[config.mk]
export PLATFORM = asap7
export DESIGN_NAME = traffic_intersection_ctrl
export DESIGN_NICKNAME = d
export VERILOG_FILES = /design/src/rtl/traffic_intersection_ctrl.sv
export SDC_FILE = /design/constraint.sdc
export NUM_CORES = 1
export LEC_CHECK = 0
export BUFFER_PORTS_ARGS = -buffer_cell BUFx2_ASAP7_75t_R
export CAP_MARGIN = 30
export CORE_MARGIN = 1.2
export CORE_UTILIZATION = 49
export CORNER = BC
export DETAILED_ROUTE_END_ITERATION = 8
export PLACE_DENSITY = 0.72
export SKIP_LAST_GASP = 1
export SYNTH_ARGS = -nofsm -noshare
export SYNTH_HDL_FRONTEND = slang
export SYNTH_SLANG_ARGS = --single-unit
[constraint.sdc]
# times in ps, capacitances in fF
create_clock -name clock -period 175 [get_ports clock]
set_input_delay 8.75 -clock clock [delete_from_list [all_inputs] [get_ports clock]]
set_output_delay 8.75 -clock clock [all_outputs]
set_load 3 [all_outputs]
[src/rtl/traffic_intersection_ctrl.sv]
// Two-road intersection lamp sequencer with pedestrian crossing.
// Moore FSM plus one saturating phase timer; lamps are registered from the next state.
module traffic_intersection_ctrl #(
  parameter int unsigned GREEN_MIN = 8,
  parameter int unsigned GREEN_MAX = 16,
  parameter int unsigned YELLOW_T  = 3,
  parameter int unsigned ALLRED_T  = 2,
  parameter int unsigned WALK_T    = 6,
  parameter int unsigned CNT_W     = 5
) (
  input  logic       clock,
  input  logic       reset,
  input  logic       side_req,
  input  logic       ped_req,
  output logic [2:0] main_light,
  output logic [2:0] side_light,
  output logic       ped_walk,
  output logic       ped_pending,
  output logic [2:0] state_out
);

  localparam logic [2:0] Red    = 3'b000;
  localparam logic [2:0] Green  = 3'b001;
  localparam logic [2:0] Yellow = 3'b010;

  localparam logic [CNT_W-1:0] GreenMinLast = CNT_W'(GREEN_MIN - 1);
  localparam logic [CNT_W-1:0] GreenMaxLast = CNT_W'(GREEN_MAX - 1);
  localparam logic [CNT_W-1:0] YellowLast   = CNT_W'(YELLOW_T - 1);
  localparam logic [CNT_W-1:0] AllRedLast   = CNT_W'(ALLRED_T - 1);
  localparam logic [CNT_W-1:0] WalkLast     = CNT_W'(WALK_T - 1);

  typedef enum logic [2:0] {
    StMg  = 3'd0,
    StMy  = 3'd1,
    StAr1 = 3'd2,
    StSg  = 3'd3,
    StSy  = 3'd4,
    StAr2 = 3'd5,
    StPw  = 3'd6
  } state_e;

  // Plain vector so an out-of-range code can exist and be recovered from.
  logic [2:0]       state_q;
  state_e           state_d;
  logic [CNT_W-1:0] timer_q, timer_d;
  logic             ped_d, walk_end;
  logic [2:0]       main_d, side_d;
  logic             walk_d;

  always_comb begin
    state_d = state_e'(state_q);
    case (state_q)
      StMg:  if (timer_q >= GreenMinLast && (side_req || ped_pending)) state_d = StMy;
      StMy:  if (timer_q == YellowLast) state_d = StAr1;
      StAr1: if (timer_q == AllRedLast) state_d = ped_pending ? StPw : StSg;
      StSg:  if (timer_q == GreenMaxLast || (timer_q >= GreenMinLast && !side_req)) state_d = StSy;
      StSy:  if (timer_q == YellowLast) state_d = StAr2;
      StPw:  if (timer_q == WalkLast) state_d = StAr2;
      StAr2: if (timer_q == AllRedLast) state_d = StMg;
      default: state_d = StAr2;
    endcase

    if (state_d != state_e'(state_q)) timer_d = '0;
    else if (&timer_q)                timer_d = timer_q;
    else                              timer_d = timer_q + 1'b1;

    walk_end = (state_q == StPw) && (timer_q == WalkLast);
    ped_d    = (ped_pending && !walk_end) || ped_req;

    main_d = Red;
    side_d = Red;
    walk_d = 1'b0;
    case (state_d)
      StMg:    main_d = Green;
      StMy:    main_d = Yellow;
      StSg:    side_d = Green;
      StSy:    side_d = Yellow;
      StPw:    walk_d = 1'b1;
      default: ;
    endcase
  end

  always_ff @(posedge clock or posedge reset) begin
    if (reset) begin
      state_q     <= StMg;
      timer_q     <= '0;
      ped_pending <= 1'b0;
      main_light  <= Green;
      side_light  <= Red;
      ped_walk    <= 1'b0;
    end else begin
      state_q     <= state_d;
      timer_q     <= timer_d;
      ped_pending <= ped_d;
      main_light  <= main_d;
      side_light  <= side_d;
      ped_walk    <= walk_d;
    end
  end

  assign state_out = state_q;

endmodule
==> results of run 1 <==
## area by class of cell
type | instances | share of cell area
sequential | 14 | 0.269
timing repair buffer | 49 | 0.218
multi-input combinational | 68 | 0.356
inverter | 17 | 0.0458
tie | 16 | 0.0354
clock buffer | 4 | 0.0199
tap | 38 | 0.0561
## flip-flops by register name (all words and copies together), names as in the netlist
name and cells:
main_light 2, ped_pending 1, ped_walk 1, side_light 2
state_out 3, timer_q 5
## report_power, final
| group | total [W] | switching, W | internal, W |
|---|---|---|---|
| logic | 0.000834 | 0.000377 | 0.000457 |
| registers | 0.000221 | 0.0000376 | 0.000184 |
| clock network | 0.0000905 | 0.0000418 | 0.0000487 |
| total | 0.00115 | 0.000457 | 0.000689 |
## layout by cell type (no fill, tap or decap), types with 2 or more instances in the layout
| master | synthesis | routed |
|---|---|---|
| AND2x2 | 7 | 7 |
| AND3x1 | 8 | 8 |
| AND4x1 | 6 | 6 |
| AO21x1 | 6 | 5 |
| AOI21x1 | 2 | 2 |
| BUFx2 | 3 | 18 |
| BUFx3 | 1 | 30 |
| BUFx6f | 4 | 4 |
| DFFASRHQNx1 | 14 | 14 |
| INVx1 | 13 | 10 |
| INVx2 | 2 | 5 |
| INVx4 | 2 | 2 |
| NAND2x1 | 5 | 5 |
| NOR2x1 | 5 | 5 |
| OA211x2 | 3 | 3 |
| OA21x2 | 5 | 5 |
| OAI21x1 | 3 | 3 |
| OR2x2 | 4 | 4 |
| OR4x1 | 2 | 2 |
| TIEHIx1 | 1 | 14 |
| TIELOx1 | 1 | 2 |
## cell families (layout without fill, tap and decap cells)
logic type | after synthesis | count (layout) | share of synthesized area
other cells | 2 | 16 | 0.00618
simple gates | 45 | 45 | 0.314
buf+inv | 25 | 70 | 0.124
flops | 14 | 14 | 0.375
xor+xnor | 1 | 1 | 0.0113
compound gates | 22 | 22 | 0.170
## metal layers
layer,vias to the layer above,GRT usage,routed length (um)
M1,467,-,-
M2,609,0.129,107
M3,51,0.134,145
M4,10,0.0201,23
M5,0,0.0249,10
M6,0,0,0
M7,-,0,0
## what timing repair did
item                                    4_1_cts  5_1_grt
hold buffers                                  3        0
hold endpoints to repair                     14        0
pin swaps                                     9        2
gates resized for setup                       5        0
endpoints found under the setup margin       13       13
setup buffers                                 4        1
## critical path: stages, from the launching register on
cell,delay (ps)
DFFASRHQNx1,44
BUFx6f,17
AND3x1,24
AND3x1,25
AND2x2,16
OA21x2,20
BUFx3,15
AND3x1,17
## worst max-delay path by stage
stage,startpoint,endpoint,slack [ps],cells past startpoint
6_report,timer_q[3]$_DFFE_PP0P_,main_light[1]$_DFF_PP0_,-19,7
2_1_floorplan,timer_q[2]$_DFFE_PP0P_,side_light[1]$_DFF_PP0_,-19,7
4_1_cts,timer_q[1]$_DFFE_PP0P_,side_light[1]$_DFF_PP0_,-16,6
5_1_grt,timer_q[0]$_DFFE_PP0P_,ped_walk$_DFF_PP0_,-22,7
3_5_place_dp,timer_q[3]$_DFFE_PP0P_,side_light[1]$_DFF_PP0_,-19,5
3_3_place_gp,timer_q[3]$_DFFE_PP0P_,side_light[1]$_DFF_PP0_,-20,5
## per-stage QoR
step | total power [W] | setup slack [ps] | TNS, ps
final | 0.00115 | -18.7 | -129
after global routing | 0.00119 | -21.5 | -182
after CTS | 0.00114 | -16.0 | -115
after detailed placement | 0.00101 | -19.4 | -164
after global placement | 0.00100 | -19.7 | -154
after floorplan | 0.000765 | -18.7 | -47.5
==> reports/metrics.yaml, run 1 <==
route:
  first_pass_iters: 2
  drc: 0
  ant_nets: 0
  num_vias: 1137
  routed_wl_um: 287
  drtIter0Drc: 17
  routed_via_density: 5.52
  wl_per_cell_um: 1.39
clocking:
  clockBufferDepth: 2
  h-tree-depth: 1
  clock_sinks: 14
  clock_latency_ps: 32
  clockRootBuffer: "BUFx2"
  clk_pin_slew_worst_paths_ps: 20
  tritoncts: "done"
  cts_buffers: 3
synthesis:
  synth-seq-area-share: 0.375
  yosysUniqueCellTypes: 32
  synth_top_area_share: 0.375
  synth_common_cells: "14 x DFFASRHQNx1, 13 x INVx1, 8 x AND3x1"
  ys_warn_count: 1
  ys_ff_latch: 14
  synthCells: 109
  synthFlopType: "DFFASRHQNx1"
  synthTopCellsByArea: "DFFASRHQNx1 37%, AND3x1 4.9%, AND2x2 4.3%, AND4x1 4.3%, BUFx6f 4.1%"
  yosysMostFrequentCell: "DFFASRHQNx1"
  syn_avg_cell_area_um2: 0.130
  netlist_area_um2: 14.2
  synth_top_area_cell: "DFFASRHQNx1"
  ys_async_sr_fraction: 1.00
placed_design:
  hpwl_um: 228
  gp_congestion: 0.494
  placed_area_um2: 18.5
  dp.cells: 194
  port_buffers: 12
pwr:
  vdd_drop_max_mv: 22.9
  power.density_nw_per_um2: 58000
  p_leak_nw: 11.6
sta:
  setup_viol_count_final: 12
  post-route-min-period_ps: 194
  tightestPinTransition_ps: 88.9
  fin_skew_ps: 2.71
  max_clock_freq_ghz: 5.16
  max_slew_margin: 0.722
  rsz0062_at_grt: "yes"
  final_max_slew_viol_count: 0
  fin_crit_sh: 1.11
  timing.hold.ws_ps: 5.27
  setup_ws_ps: -18.7
  hold_violations: 0
cells_and_area:
  multi_input_area_um2: 7.04
  final_cell_count_no_fill: 206
  antenna_cells: 0
  fill_cells: 139
  final_area_um2: 19.8
  utilization: 0.728
  drive_gt1_frac: 0.530
  nNetsFinal: 173
  seq_area_um2: 5.31
  syn2layout_area_growth_pct: 39.5
run:
  max_cap_viol_count: 0
grt:
  overflow: 0
  grt_pass1_vias: 1117
  grt_pass1_wl_um: 487
  grt_max_degree: 15
  track_usage: 0.0635
floorplan:
  dieArea_um2: 60.5
  initial_utilization: 0.521
  die_y_um: 7.78
  ioPinCount: 15
  core_region_area_um2: 27.1
  die_w_um: 7.78
  rows: 19
outcome:
  status: "complete, but fails checks"
  violations: "negative setup slack"
worst_setup_path:
  start_kind: "flip-flop"
  worst_setup_path_end_kind: "flip-flop"
  worst-r2r-cell-count: 7
  worstPathRequired_ps: 194
  crit_type: "reg -> reg"
  r2r_setup_slack_ps: -19
  crit_arrival_ps: 213
  timing.rr.end: "main_light[1]$_DFF_PP0_"
  r2r_start: "timer_q[3]$_DFFE_PP0P_"
  crit_path_max_fanout: 7
hold_path:
  hold_path.class: "in -> async"
Power figures use the tool's default switching activity.
==> run 2: changes to the inputs <==
ABC_CLOCK_PERIOD_IN_PS = 175   (was unset)
CORE_ASPECT_RATIO = 1.25   (was unset)
CTS_CLUSTER_SIZE = 28   (was unset)
==> run 2 against run 1 <==
Compared with the run above:
- critical endpoint unchanged
- worst hold slack got worse by 0.28 ps
- via count grew 9.0%
- the run still ends with negative setup slack unresolved
- cell area up 1.6%
- global-route usage increased by 0.61 points
- non-clock buffer count increased by 1
- sequential cell count unchanged
- largest power group unchanged
==> reports/metrics.yaml, run 2 (synthesis results as in run 1) <==
cells_and_area:
  fill_cells: 152  # +9.4%
  final_common_cell: "BUFx3"
  regMostFlops: "timer_q"
  largest_reg_flops: 5  # unchanged
  drive_gt1_frac: 0.544  # +0.0146
  nNetsFinal: 174  # +0.58%
  final_area_um2: 20.1  # +1.6%
  antenna_cells: 0  # unchanged
  layout_common_cells: "32 x BUFx3, 18 x BUFx2, 14 x DFFASRHQNx1, 14 x TIEHIx1, 11 x INVx1"
  syn2layout_area_growth_pct: 41.8
pwr:
  power.density_nw_per_um2: 57800  # -0.39%
  power_frac_clock: 0.079  # about the same
  p_leak_nw: 11.9  # +1.9%
  seq_power_share: 0.204  # +0.011
  p_int_w: 0.000691  # +0.21%
  switchingPower_w: 0.000469  # +2.7%
  sw_frac_of_total: 0.405  # +0.00599
  vdd_drop_max_mv: 22.6  # -1.4%
  p_comb_frac: 0.717  # -0.011
  finalPower_w: 0.00116  # +1.2%
grt:
  use_m4: 0.0154  # -0.00473
  globalRoute.busiestLayer: "M3"
  grt.m3_usage: 0.161  # +0.0271
  grt_max_degree: 15  # unchanged
  grt_util_m2: 0.133  # +0.00367
  track_usage: 0.0696  # +0.00614
  grt_pass1_vias: 1190  # +6.5%
  grt_pass1_wl_um: 530  # +8.8%
  overflow: 0  # unchanged
worst_setup_path:
  crit_type: "reg -> reg"
  slowest_delay_ps: 56  # +11 ps
  crit_path_max_fanout: 5  # -2
  r2r_start: "timer_q[0]$_DFFE_PP0P_"
  crit_arrival_ps: 213  # about the same
  worstPathRequired_ps: 194  # about the same
  critical-path-top-delay-family: "simple AND/OR/NAND/NOR gates"
  worst_setup_path_end_kind: "flip-flop"
  path_cells: "BUFx3 > OR4x1 > OR2x2 > AND5x2 > INVx2 > AND3x1"
  start_kind: "flip-flop"
  startpoint: "timer_q[0]$_DFFE_PP0P_"
  cp.buffers_inverters: 2  # unchanged
  cpMaxStageDelayCell: "DFFASRHQNx1"
placed_design:
  placed_area_um2: 18.6  # +0.47%
  gp_congestion: 0.498  # +0.77%
  port_buffers: 12  # unchanged
  hpwl_um: 246  # +7.9%
clocking:
  clockBufferDepth: 2  # unchanged
  clockRootBuffer: "BUFx2"
  clock_latency_ps: 32  # about the same
  h-tree-depth: 1  # unchanged
  clock_sinks: 14  # unchanged
  cts_buffers: 3  # unchanged
  clk_pin_slew_worst_paths_ps: 21  # about the same
  tritoncts: "done"
floorplan:
  core_region_area_um2: 26.9  # -0.75%
  initial_utilization: 0.525  # +0.00395
  die_w_um: 7.21  # -7.3%
  dieArea_um2: 60.6  # +0.25%
  rows: 21  # +2
  ioPinCount: 15  # unchanged
  die_y_um: 8.41  # +8.2%
route:
  wl_per_cell_um: 1.53  # +9.9%
  drtIter0Drc: 37  # +20
  num_vias: 1239  # +9.0%
  ant_nets: 0  # unchanged
  drc: 0  # unchanged
  first_pass_iters: 2  # unchanged
  routed_via_density: 5.87  # +6.4%
  routed_wl_um: 323  # +13%
hold_path:
  hold_path.class: "in -> async"
sta:
  final_max_slew_viol_count: 0  # unchanged
  max_slew_margin: 0.720  # -0.00168
  setup_viol_count_final: 11  # -1
  fin_skew_ps: 2.50  # -0.208 ps
  setup_tns_ps: -133  # -3.88 ps
  setup_ws_ps: -19.2  # -0.424 ps
  post-route-min-period_ps: 194  # +0.424 ps
  timing.hold.ws_ps: 4.99  # -0.284 ps
  rsz0062_at_grt: "yes"
  tightestPinTransition_ps: 89.5  # +0.537 ps
  hold_violations: 0  # unchanged
  max_clock_freq_ghz: 5.15  # -0.22%
  fin_crit_sh: 1.11  # +0.00242
outcome:
  status: "complete, but fails checks"
  violations: "negative setup slack"
run:
  max_cap_viol_count: 0  # unchanged
run 2: cell types whose count changed in the layout (fill, tap and decap cells not counted):
cell and delta:
NOR2x2 +1, BUFx6f -1, AND3x1 -2, INVx1 +1
AND3x2 +1, AND3x4 +1, NOR2x1 -1, INVx2 -1
BUFx3 +2
run 2: final timing paths:
| check | endpoint | cells after the start | slack [ps] |
|---|---|---|---|
| worst max-delay path | main_light[1]$_DFF_PP0_ | 6 | -19 |
| worst min-delay path | side_light[0]$_DFF_PP0_ | 3 | 5 |
| worst max register to register | main_light[1]$_DFF_PP0_ | 6 | -19 |
| worst min register to register | ped_pending$_DFF_PP0_ | 2 | 61 |
| max in group asynchronous | main_light[0]$_DFF_PP1_ | 3 | 130 |
| min in group clock | ped_pending$_DFF_PP0_ | 4 | 10 |
run 2: routing by layer:
| layer | share of wire | wire length [um] | up-vias |
|---|---|---|---|
| M7 | 0 | 0 | - |
| M6 | 0 | 0 | 0 |
| M5 | 0.031 | 10 | 0 |
| M4 | 0.12 | 38 | 9 |
| M3 | 0.54 | 175 | 95 |
| M2 | 0.30 | 98 | 666 |
| M1 | - | - | 469 |
run 2: area by class of cell:
class	instances	area, um2	area share
flip-flops and latches	14	5.31	0.264
tie cells	16	0.700	0.0349
inverters	17	0.889	0.0443
well taps	42	1.22	0.0610
clock buffers	4	0.394	0.0196
repair buffers	50	4.33	0.216
multi-input cells	68	7.23	0.360
run 2: worst register-to-register path, stage delays in order, from the launching register on:
cell and delay, ps:
DFFASRHQNx1 56, BUFx3 22, OR4x1 33, OR2x2 21, AND5x2 24, INVx2 7, AND3x1 17
run 2: power groups by stage:
stage	sequential, W	clock, W	combinational (W)
after floorplan	0.000222	0	0.000543
after global placement	0.000239	0	0.000762
after detailed placement	0.000240	0	0.000773
after CTS	0.000236	0.0000910	0.000801
after global routing	0.000241	0.0000952	0.000866
final	0.000237	0.0000914	0.000831
run 2: repair_timing:
item | CTS | global route
hold buffers | 3 | 0
gates resized for setup | 2 | 5
endpoints found under the setup margin | 12 | 13
pin swaps | 8 | 12
setup buffers | 4 | 3
endpoints found under the hold margin | 14 | 0
run 2: metrics by stage:
step	utilization	instances	setup slack, ps
6_report	0.745	211	-19.2
3_5_place_dp	0.690	197	-14.8
2_1_floorplan	-	123	-18.7
4_1_cts	0.727	208	-15.8
3_3_place_gp	0.690	197	-12.9
5_1_grt	0.745	211	-21.9
